**src/rtl/peak_search_if.sv**
```systemverilog
// Bin stream from the round stage plus the per-frame peak result.
interface peak_search_if #(
  parameter int W_IN  = 32,
  parameter int W_IDX = 10
);
  logic signed [W_IN-1:0]  i_data;
  logic                    i_vld;
  logic                    i_sync;
  logic        [W_IDX-1:0] o_peak_idx;
  logic signed [W_IN-1:0]  o_peak_val;
  logic        [W_IN-1:0]  o_peak_mag;
  logic                    o_vld;

  modport master (
    output i_data, i_vld, i_sync,
    input  o_peak_idx, o_peak_val, o_peak_mag, o_vld
  );

  modport slave (
    input  i_data, i_vld, i_sync,
    output o_peak_idx, o_peak_val, o_peak_mag, o_vld
  );
endinterface

```
**src/rtl/peak_search.sv**
```systemverilog
// Streaming per-frame peak detector: reports index, value and |value| of the
// largest-magnitude bin in each N-bin frame, one valid pulse per frame.
module peak_search #(
  parameter int W_IN  = 32,
  parameter int N     = 1024,
  parameter int W_IDX = $clog2(N)
) (
  input logic          clk,
  input logic          rst,
  peak_search_if.slave bus
);
  localparam logic [W_IDX-1:0] LAST = W_IDX'(N - 1);

  logic        [W_IDX-1:0] cnt;
  logic        [W_IN-1:0]  mag_in;

  logic                    s1_vld;
  logic        [W_IDX-1:0] s1_idx;
  logic signed [W_IN-1:0]  s1_val;
  logic        [W_IN-1:0]  s1_mag;
  logic                    s1_eof;

  logic        [W_IDX-1:0] run_idx;
  logic signed [W_IN-1:0]  run_val;
  logic        [W_IN-1:0]  run_mag;

  // Two's-complement negate as unsigned: the most negative input maps to 2^(W_IN-1).
  always_comb begin
    mag_in = bus.i_data;
    if (bus.i_data[W_IN-1]) mag_in = ~bus.i_data + 1'b1;
  end

  always_ff @(posedge clk) begin
    if (rst) begin
      cnt            <= '0;
      s1_vld         <= 1'b0;
      s1_idx         <= '0;
      s1_val         <= '0;
      s1_mag         <= '0;
      s1_eof         <= 1'b0;
      run_idx        <= '0;
      run_val        <= '0;
      run_mag        <= '0;
      bus.o_vld      <= 1'b0;
      bus.o_peak_idx <= '0;
      bus.o_peak_val <= '0;
      bus.o_peak_mag <= '0;
    end else begin
      bus.o_vld <= 1'b0;
      s1_vld    <= bus.i_vld;

      if (bus.i_vld) begin
        s1_val <= bus.i_data;
        s1_mag <= mag_in;
        if (bus.i_sync) begin
          s1_idx <= '0;
          s1_eof <= 1'b0;
          cnt    <= W_IDX'(1);
        end else begin
          s1_idx <= cnt;
          s1_eof <= (cnt == LAST);
          cnt    <= cnt + 1'b1;
        end
      end

      // Bin 0 reloads the running max, so a new frame (or a realign) needs no clear cycle.
      if (s1_vld) begin
        if (s1_idx == '0 || s1_mag > run_mag) begin
          run_idx <= s1_idx;
          run_val <= s1_val;
          run_mag <= s1_mag;
        end
        if (s1_eof) begin
          bus.o_vld <= 1'b1;
          if (s1_mag > run_mag) begin
            bus.o_peak_idx <= s1_idx;
            bus.o_peak_val <= s1_val;
            bus.o_peak_mag <= s1_mag;
          end else begin
            bus.o_peak_idx <= run_idx;
            bus.o_peak_val <= run_val;
            bus.o_peak_mag <= run_mag;
          end
        end
      end
    end
  end
endmodule

```
**src/flat_wrapper.sv**
```systemverilog
// flat-port wrapper written by rule: the top's interface ports become plain ports
module peak_search_flat 
#(
  parameter int W_IN  = 32,
  parameter int N     = 1024,
  parameter int W_IDX = $clog2(N)
)
  (clk, rst, bus_i_data, bus_i_vld, bus_i_sync, bus_o_peak_idx, bus_o_peak_val, bus_o_peak_mag, bus_o_vld);
  peak_search_if #(.W_IN(W_IN), .W_IDX(W_IDX)) bus_i ();
  input logic clk;
  input logic rst;
  input wire logic [$bits(bus_i.i_data)-1:0] bus_i_data;
  input wire logic [$bits(bus_i.i_vld)-1:0] bus_i_vld;
  input wire logic [$bits(bus_i.i_sync)-1:0] bus_i_sync;
  output wire logic [$bits(bus_i.o_peak_idx)-1:0] bus_o_peak_idx;
  output wire logic [$bits(bus_i.o_peak_val)-1:0] bus_o_peak_val;
  output wire logic [$bits(bus_i.o_peak_mag)-1:0] bus_o_peak_mag;
  output wire logic [$bits(bus_i.o_vld)-1:0] bus_o_vld;
  assign bus_i.i_data = bus_i_data;
  assign bus_i.i_vld = bus_i_vld;
  assign bus_i.i_sync = bus_i_sync;
  assign bus_o_peak_idx = bus_i.o_peak_idx;
  assign bus_o_peak_val = bus_i.o_peak_val;
  assign bus_o_peak_mag = bus_i.o_peak_mag;
  assign bus_o_vld = bus_i.o_vld;
  peak_search #(.W_IN(W_IN), .N(N), .W_IDX(W_IDX)) u_core (.clk(clk), .rst(rst), .bus(bus_i));
endmodule
```
**config.mk**
```make
export PLATFORM = asap7
export DESIGN_NAME = peak_search_flat
export DESIGN_NICKNAME = d
export VERILOG_FILES = /design/src/rtl/peak_search_if.sv /design/src/rtl/peak_search.sv /design/src/flat_wrapper.sv
export SDC_FILE = /design/constraint.sdc
export NUM_CORES = 1
export LEC_CHECK = 0
export BUFFER_PORTS_ARGS = -buffer_cell BUFx2_ASAP7_75t_R
export CAP_MARGIN = 20
export CELL_PAD_IN_SITES_DETAIL_PLACEMENT = 1
export CELL_PAD_IN_SITES_GLOBAL_PLACEMENT = 1
export CORE_UTILIZATION = 41
export CORNER = WC
export CTS_CLUSTER_SIZE = 28
export DETAILED_ROUTE_END_ITERATION = 8
export HOLD_SLACK_MARGIN = 6.0
export PLACE_DENSITY_LB_ADDON = 0.1
export SYNTH_ARGS = -nofsm -noshare
export SYNTH_HDL_FRONTEND = slang
export SYNTH_SLANG_ARGS = --single-unit
```
**constraint.sdc**
```tcl
# times in ps, capacitances in fF
create_clock -name clk -period 1096 [get_ports clk]
set_clock_uncertainty 5 [all_clocks]
set_input_delay 219.2 -clock clk [delete_from_list [all_inputs] [get_ports clk]]
set_output_delay 219.2 -clock clk [all_outputs]
set_load 5 [all_outputs]
```
==> results.yml, run 1 <==
detailed_routing:
  dr.first_iter.drc_count: 474
  drtAntennaViolNets: 0
  detail_route.first_pass.iterations: 5
  totalWireLength_um: 4300
  via_count: 12800
  wl_per_cell_um: 2.64
  drc: 0
  drt-vias-per-instance: 7.83
sta:
  fmax_mhz: 1220
  worst_pin_slew_ps: 268
  rsz0062_at_grt: "false"
  setup_viol: 0
  period_share: 0.749
  slew_viol_final: 0
  hold_viol: 0
  tns_ps: 0
  period_needed_ps: 821
  max_slew_margin: 0.164
cts:
  path_clk_slew_ps: 21
  cts_num_sinks: 232
  clock_latency_ps: 121
  cts_tree: "done"
  htreeDepth: 1
  postCtsSetupBuffers: 0
  clockBufferDepth: 3
  root_buffer: "BUFx8"
  cts_hold_buf: 0
  cts_resized: 0
  cts-buffers-inserted: 16
die:
  dieArea_um2: 545
  initial_core_util: 0.417
  coreArea_um2: 448
  ioPinCount: 111
  fp.dieH_um: 23.3
  rows: 78
  fp.dieW_um: 23.3
synthesis:
  netlist_instances: 1500
  netlist_area_um2: 187
  synth_top_area_share: 0.362
  async_flop_share: 0
  ys.flop_type: "DFFHQNx1"
  syn-num-nets: 1536
  yosysMostFrequentCell: "DFFHQNx1"
  yosys_warnings: 1
  synth_cell_types: 36
  yosys-top-cells-area: "DFFHQNx1, OR3x1, AOI211x1, NOR2x1, BUFx2"
  netlist_top_cells_count: "DFFHQNx1, INVx1, BUFx2, OR3x1, NOR2x1"
  syn_area_per_cell_um2: 0.125
  yosysSeqAreaShare: 0.362
  synth_top_cell_by_area: "DFFHQNx1"
  synth_seq_cells: 232
setup_path:
  arrival_ps: 927
  reg2regPathDepth: 9
  worstSetupPathType: "flop to flop"
  path_max_fanout: 64
  worst_ep_required_time_ps: 1202
  start_kind: "flop"
  worst_setup_path_end_kind: "flop"
global_routing:
  grt_overflow: 0
  grt_pass1_wl_um: 6570
  grt_pass1_vias: 12000
  grt_max_degree: 91
  grt_use_total: 0.0938
pwr:
  leakage_nw: 2320
  p_clk_frac: 0.342
  power_frac_seq: 0.468
  vdd_drop_max_v: 0.00133
  internal_power_mw: 0.348
  switchingPower_mw: 0.138
  power.density_nw_per_um2: 2510
  p_comb_frac: 0.190
  switching_share: 0.283
min_path:
  hold_path_class: "flop to flop"
  min_path_cells: 1
flow_run:
  maxCapViolations: 0
layout:
  antennaDiodeCount: 0
  nFillCells: 2797
  drive_above_1_share: 0.281
  num-nets-final: 1502
  utilization: 0.434
  syn_to_final_growth_pct: 4.08
placed_design:
  portBuffers: 110
  gp_congestion: 0.550
  dp_hpwl_um: 2840
run_status:
  status: "completed"
[layout by cell type (no fill, tap or decap), drive strengths merged, types with 24 or more instances in the layout]
| cell | Yosys | layout |
|---|---|---|
| AOI211 | 75 | 75 |
| NOR2 | 146 | 146 |
| BUF | 178 | 152 |
| OA21 | 116 | 116 |
| OR3 | 157 | 157 |
| XNOR2 | 24 | 24 |
| DFFHQN | 232 | 232 |
| NAND2 | 43 | 43 |
| INV | 221 | 223 |
| OA211 | 67 | 67 |
| AO221 | 73 | 73 |
[kinds of logic (layout without fill, tap and decap cells)]
| group | after synthesis | after routing | synth area share |
|---|---|---|---|
| DFF | 232 | 232 | 0.362 |
| xor gates and xnor gates | 32 | 32 | 0.0276 |
| buffers and inverters | 399 | 375 | 0.123 |
| AOI/OAI and AO/OA | 401 | 401 | 0.278 |
| and+or+nand+nor | 433 | 433 | 0.207 |
| adders and majority gates | 3 | 3 | 0.00211 |
[stage by stage]
stage                     power, mW  worst slack (ps)  std cells  hold WS (ps)  area (um2)
final                         0.489               275       1632          78.3         194
after global routing          0.504               244       1632          80.4         194
after CTS                     0.493               277       1632          79.7         194
after detailed placement      0.328               269       1604          78.2         188
after global placement        0.328               271       1604          78.4         188
after floorplan               0.319               325       1500          76.0         187
[area by class of cell]
type                       instances  area [um2]  share of cell area
inverter                         221        9.74              0.0501
multi-input combinational        869        96.1               0.494
clock inverter                     2       0.146            0.000750
tap                              156        4.55              0.0234
timing repair buffer             126        9.80              0.0504
clock buffer                      26        6.43              0.0331
sequential                       232        67.7               0.348
[worst max-delay path, cell delays in order (launching register included)]
cell,delay [ps]
DFFHQNx1,105
XNOR2x2,54
AND4x1,51
AND5x1,63
AND5x1,78
AO221x1,64
OA31x2,127
BUFx5,136
NOR2x1,48
AO221x1,54
[state kept, by name, summed over array words and instances, names as in the netlist]
name	count
u_core.bus.o_vld	1
u_core.s1_vld	1
u_core.s1_val	31
u_core.s1_idx	10
u_core.run_idx	10
u_core.bus.o_peak_val	31
u_core.cnt	10
u_core.bus.o_peak_idx	10
u_core.run_mag	32
u_core.s1_mag	32
u_core.s1_eof	1
u_core.run_val	31
u_core.bus.o_peak_mag	32
[power groups by stage]
stage / clock, mW / combinational [mW] / sequential (mW)
global route: 0.176 / 0.0982 / 0.230
floorplan: 0 / 0.0874 / 0.232
finish: 0.167 / 0.0930 / 0.229
CTS: 0.170 / 0.0939 / 0.229
detailed placement: 0 / 0.0936 / 0.235
global placement: 0 / 0.0929 / 0.235
[worst paths after layout]
kind / startpoint / endpoint / slack (ps)
setup / recovery: u_core.s1_mag[29] / u_core.bus.o_peak_idx[1] / 275
hold / removal: u_core.run_val[5] / u_core.run_val[5] / 78
setup reg to reg: u_core.s1_mag[29] / u_core.bus.o_peak_idx[1] / 275
hold reg to reg: u_core.run_val[5] / u_core.run_val[5] / 78
[routing by layer]
metal	up-vias	wire length, um	global-route usage	share of wire
M1	5026	-	-	-
M2	7245	1810	0.225	0.42
M3	415	2100	0.191	0.49
M4	92	254	0.0203	0.059
M5	0	141	0.0186	0.033
M6	0	0	0	0
M7	-	0	0	0
No activity file was read; power rests on OpenSTA's default activity.
==> run 2, diff against run 1 <==
ABC_AREA = 1   (was not set)
clock period = 672 ps   (was 1096 ps; I/O delays follow)
==> results.yml, run 2 <==
min_path:
  min_to: "u_core.s1_mag[16]"
  hold_path_class: "input port to flop"
  hold_start: "bus_i_data[16]"
  min_path_cells: 2
detailed_routing:
  drt-vias-per-instance: 6.87
  totalWireLength_um: 4420
  route.m4.wl_um: 246
  via_count: 12800
  dr.first_iter.drc_count: 183
  wl_per_cell_um: 2.37
  wl_m2_um: 2010
  detail_route.first_pass.iterations: 3
  topRoutingLayerUsed: "M5"
  drc: 0
  drtAntennaViolNets: 0
  dr_wl_m3_um: 2070
global_routing:
  grt_overflow: 0
  grt_pass1_wl_um: 6870
  grt_use_total: 0.0916
  grt_max_degree: 49
  grt_pass1_vias: 12600
synthesis:
  yosysSeqAreaShare: 0.332
  synth_compound_area_frac: 0.223
  yosys_warnings: 1
  synth_cell_types: 37
  synth_seq_cells: 232
  yosysMostFrequentCell: "NAND2x1"
  netlist_instances: 1633
  yosys-top-cells-area: "DFFHQNx1, NAND2x1, AOI21x1, OAI21x1, NOR2x2"
  synth_top_cell_by_area: "DFFHQNx1"
  syn-num-nets: 1669
  async_flop_share: 0
  synth_top_area_share: 0.332
  synth_xor_area_frac: 0.0190
  synth_comb_area_leader: "simple AND/OR/NAND/NOR gates"
  synthAdderAreaFrac: 0.0103
  netlist_top_cells_count: "NAND2x1, INVx1, DFFHQNx1, AOI21x1, OAI21x1"
  ys.flop_type: "DFFHQNx1"
  syn_area_per_cell_um2: 0.125
  synthSimpleGateAreaFrac: 0.308
  netlist_area_um2: 204
cts:
  root_buffer: "BUFx8"
  cts_tree: "done"
  htreeDepth: 1
  cts_hold_buf: 0
  cts-buffers-inserted: 16
  postCtsSetupBuffers: 0
  cts_num_sinks: 232
  path_clk_slew_ps: 22
  clock_latency_ps: 122
  clockBufferDepth: 3
  cts_resized: 0
placed_design:
  dp_slack_ps: 59.6
  gp_congestion: 0.545
  dp_hpwl_um: 3260
  portBuffers: 110
run_status:
  status: "completed"
pwr:
  vdd_drop_max_v: 0.00191
  leakage_nw: 2690
  switchingPower_mw: 0.253
  internal_power_mw: 0.549
  p_clk_frac: 0.315
  switching_share: 0.314
  p_comb_frac: 0.240
  power_frac_seq: 0.445
  power.total_mw: 0.804
  power.density_nw_per_um2: 3720
setup_path:
  reg2regPathDepth: 14
  cp_slowest_stage_delay_ps: 114
  slowest_stage: "DFFHQNx1"
  worstSetupPathType: "flop to flop"
  arrival_ps: 706
  reg2reg_to: "u_core.run_mag[21]"
  worst_ep_required_time_ps: 762
  reg2reg_from: "u_core.s1_mag[14]"
  reg2reg_slack_ps: 56
  path_cells: "XNOR2x2 -> NAND2x2 -> NOR2x2 -> NAND3x2 -> INVx2 -> NAND2x1 -> NOR2x1 -> INVx2 -> OAI21x1 -> AOI21x1 -> BUFx2 -> BUFx6f -> OAI21x1 -> NOR2x2"
  worst_setup_path_end_kind: "flop"
  start_kind: "flop"
  path_max_fanout: 21
die:
  fp.dieH_um: 24.3
  coreArea_um2: 493
  initial_core_util: 0.413
  rows: 82
  ioPinCount: 111
  fp.dieW_um: 24.3
  dieArea_um2: 590
sta:
  period_needed_ps: 616
  fin_ws_ps: 56.2
  rsz0062_at_grt: "false"
  slew_viol_final: 0
  max_slew_margin: 0.254
  fmax_mhz: 1620
  hold_viol: 0
  worst_pin_slew_ps: 239
  holdWs_ps: 50.8
  setup_viol: 0
  tns_ps: 0
  period_share: 0.916
layout:
  syn_to_final_growth_pct: 6.04
  num-nets-final: 1732
  drive_above_1_share: 0.275
  largestRegisters: "u_core.bus.o_peak_mag (32), u_core.run_mag (32), u_core.s1_mag (32)"
  final_cell_mix: "NAND2x1, INVx1, DFFHQNx1, AOI21x1, BUFx2"
  final_common_cell: "NAND2x1"
  antennaDiodeCount: 0
flow_run:
  maxCapViolations: 0
## run 2: cell types whose count changed in the layout (fill, tap and decap cells not counted), moves of 73 or more
cell,before,now
OAI21x1,8,111
NAND2x1,43,284
AO221x1,73,0
NOR2x2,0,75
AOI21x1,17,178
OR3x1,157,10
OA21x2,116,36
## run 2: cell families (layout without fill, tap and decap cells)
| family | after synthesis | in the layout |
|---|---|---|
| adders and majority gates | 16 | 16 |
| buffers and inverters | 359 | 429 |
| AOI/OAI and AO/OA | 398 | 398 |
| DFF | 232 | 232 |
| and+or+nand+nor | 604 | 604 |
| xor gates and xnor gates | 24 | 24 |
## run 2: layer usage
metal  vias to the layer above  GRT usage
M7                           -          0
M6                           0          0
M5                           0     0.0163
M4                          86     0.0189
M3                         395      0.182
M2                        7165      0.228
M1                        5174          -
## run 2: worst max path at each step
stage	slack [ps]	end	start	cells after the start
2_1_floorplan	104	u_core.run_idx[9]	u_core.s1_mag[13]	15
3_3_place_gp	64	u_core.bus.o_peak_val[17]	u_core.s1_mag[14]	13
3_5_place_dp	60	u_core.bus.o_peak_mag[0]	u_core.s1_mag[14]	13
4_1_cts	56	u_core.bus.o_peak_val[17]	u_core.s1_mag[14]	13
5_1_grt	27	u_core.bus.o_peak_mag[0]	u_core.s1_mag[14]	13
6_report	56	u_core.run_mag[21]	u_core.s1_mag[14]	14
## run 2: layout make-up
cell class              instances  area [um2]
well taps                     164        4.78
clock buffers                  24        5.74
clock inverters                 1      0.0729
flip-flops and latches        232        67.7
fillers                      3119         277
multi-input cells            1042         114
repair buffers                156        12.6
inverters                     248        11.0
## run 2: power groups by stage
stage | clock [mW] | combinational, mW | sequential (mW)
6_report | 0.253 | 0.193 | 0.358
5_1_grt | 0.269 | 0.205 | 0.359
4_1_cts | 0.259 | 0.196 | 0.358
3_5_place_dp | 0 | 0.195 | 0.368
3_3_place_gp | 0 | 0.194 | 0.368
2_1_floorplan | 0 | 0.174 | 0.367
## run 2: worst max-delay path, delay by kind of cell (launching register included)
| kind | cells | cell delay [ps] |
|---|---|---|
| DFF | 1 | 114 |
| AOI/OAI and AO/OA | 3 | 85 |
| and+or+nand+nor | 6 | 153 |
| xor gates and xnor gates | 1 | 75 |
| buffers and inverters | 4 | 146 |
## run 2: metrics by stage
step,utilization,instances,cell area [um2]
after floorplan,-,1633,204
after global placement,0.427,1842,210
after detailed placement,0.427,1842,210
after CTS,0.438,1867,216
after global routing,0.438,1867,216
final,0.438,1867,216
==> run 3, diff against run 2 <==
CELL_PAD_IN_SITES_DETAIL_PLACEMENT = 2   (was 1)
CELL_PAD_IN_SITES_GLOBAL_PLACEMENT = 2   (was 1)
CORE_UTILIZATION = 36   (was 41)
==> results.yml, run 3 (synthesized netlist as in run 2, its figures left out) <==
placed_design:
  dpl_cell_area_um2: 211
  dp_hpwl_um: 3480
  portBuffers: 110
  placedCellCount: 1857
  gp_congestion: 0.547
die:
  coreArea_um2: 557
  rows: 87
  fp.dieH_um: 25.8
  ioPinCount: 111
  fp.dieW_um: 25.8
  initial_core_util: 0.366
  dieArea_um2: 665
layout:
  num-nets-final: 1737
  final_cell_mix: "NAND2x1, INVx1, DFFHQNx1, AOI21x1, BUFx2"
  finalNonFillerCells: 1883
  fin_area_um2: 217
  nFillCells: 3382
  utilization: 0.390
  syn_to_final_growth_pct: 6.59
  antennaDiodeCount: 0
  drive_above_1_share: 0.278
  final_common_cell: "NAND2x1"
  largestRegisters: "u_core.bus.o_peak_mag (32), u_core.run_mag (32), u_core.s1_mag (32)"
sta:
  slew_viol_final: 0
  fmax_mhz: 1600
  period_share: 0.930
  hold_viol: 0
  tns_ps: 0
  worst_pin_slew_ps: 233
  max_slew_margin: 0.271
  setup_viol: 0
  rsz0062_at_grt: "false"
  period_needed_ps: 625
  holdWs_ps: 52.3
cts:
  path_clk_slew_ps: 22
  cts-buffers-inserted: 16
  clock_latency_ps: 123
  root_buffer: "BUFx8"
  cts_hold_buf: 0
  postCtsSetupBuffers: 0
  cts_num_sinks: 232
  clockBufferDepth: 3
  htreeDepth: 1
  cts_tree: "done"
  cts_resized: 0
flow_run:
  maxCapViolations: 0
global_routing:
  grt_pass1_vias: 13100
  grt_overflow: 0
  grt_pass1_wl_um: 7290
  grt_max_degree: 70
  grt_use_total: 0.0865
detailed_routing:
  wl_per_cell_um: 2.51
  detail_route.first_pass.iterations: 3
  dr.first_iter.drc_count: 196
  via_count: 12900
  drtAntennaViolNets: 0
  drc: 0
  totalWireLength_um: 4730
  drt-vias-per-instance: 6.87
setup_path:
  worstSetupPathType: "flop to flop"
  worst_setup_path_end_kind: "flop"
  start_kind: "flop"
  path_max_fanout: 46
  worst_ep_required_time_ps: 766
  reg2regPathDepth: 13
  arrival_ps: 719
min_path:
  min_path_cells: 2
  hold_path_class: "input port to flop"
pwr:
  vdd_drop_max_v: 0.00150
  power.density_nw_per_um2: 3770
  leakage_nw: 2710
run_status:
  status: "completed"
-- run 3: critical path, cell delays in order (launching register included) --
cell	delay [ps]
DFFHQNx1	103
INVx1	39
NAND2x1	27
NAND3x1	33
NOR2x1	37
NAND2x1	31
NAND2x1	19
AOI21x1	31
INVx1	23
OAI21x1	34
AOI21x1	30
BUFx6f	54
AND2x2	71
NOR2x2	16
-- run 3: area by class of cell --
cell class | instances | area (um2) | area share
Timing Repair Buffer | 161 | 13.1 | 0.0604
Multi-Input combinational cell | 1042 | 114 | 0.526
Inverter | 248 | 11.0 | 0.0507
Sequential cell | 232 | 67.7 | 0.312
Clock inverter | 2 | 0.146 | 0.000672
Tap cell | 174 | 5.07 | 0.0234
Clock buffer | 24 | 5.96 | 0.0275
-- run 3: per-stage QoR --
stage / setup WS (ps) / power [mW]
finish: 46.8 / 0.818
global route: 22.8 / 0.847
CTS: 61.1 / 0.826
detailed placement: 47.5 / 0.566
global placement: 59.8 / 0.564
floorplan: 104 / 0.541
-- run 3: final timing paths --
kind                                  from                       end  slack (ps)
hold / removal              bus_i_data[16]         u_core.s1_mag[16]          52
setup reg to reg         u_core.s1_mag[22]         u_core.run_idx[2]          47
hold reg to reg   u_core.bus.o_peak_mag[9]  u_core.bus.o_peak_mag[9]          98
setup / recovery         u_core.s1_mag[22]         u_core.run_idx[2]          47
-- run 3: power by group --
| part | leakage (nW) | switching, mW | internal, mW | total, mW |
|---|---|---|---|---|
| sequential | 617 | 0.0163 | 0.341 | 0.358 |
| clock | 128 | 0.119 | 0.144 | 0.263 |
| combinational | 1960 | 0.122 | 0.0725 | 0.196 |
| total | 2710 | 0.257 | 0.558 | 0.818 |
-- run 3: layer usage --
metal | GRT usage | up-vias | wire [um]
M1 | - | 5185 | -
M2 | 0.214 | 7379 | 2180
M3 | 0.171 | 294 | 2210
M4 | 0.0177 | 81 | 219
M5 | 0.0177 | 0 | 126
M6 | 0 | 0 | 0
M7 | 0 | - | 0
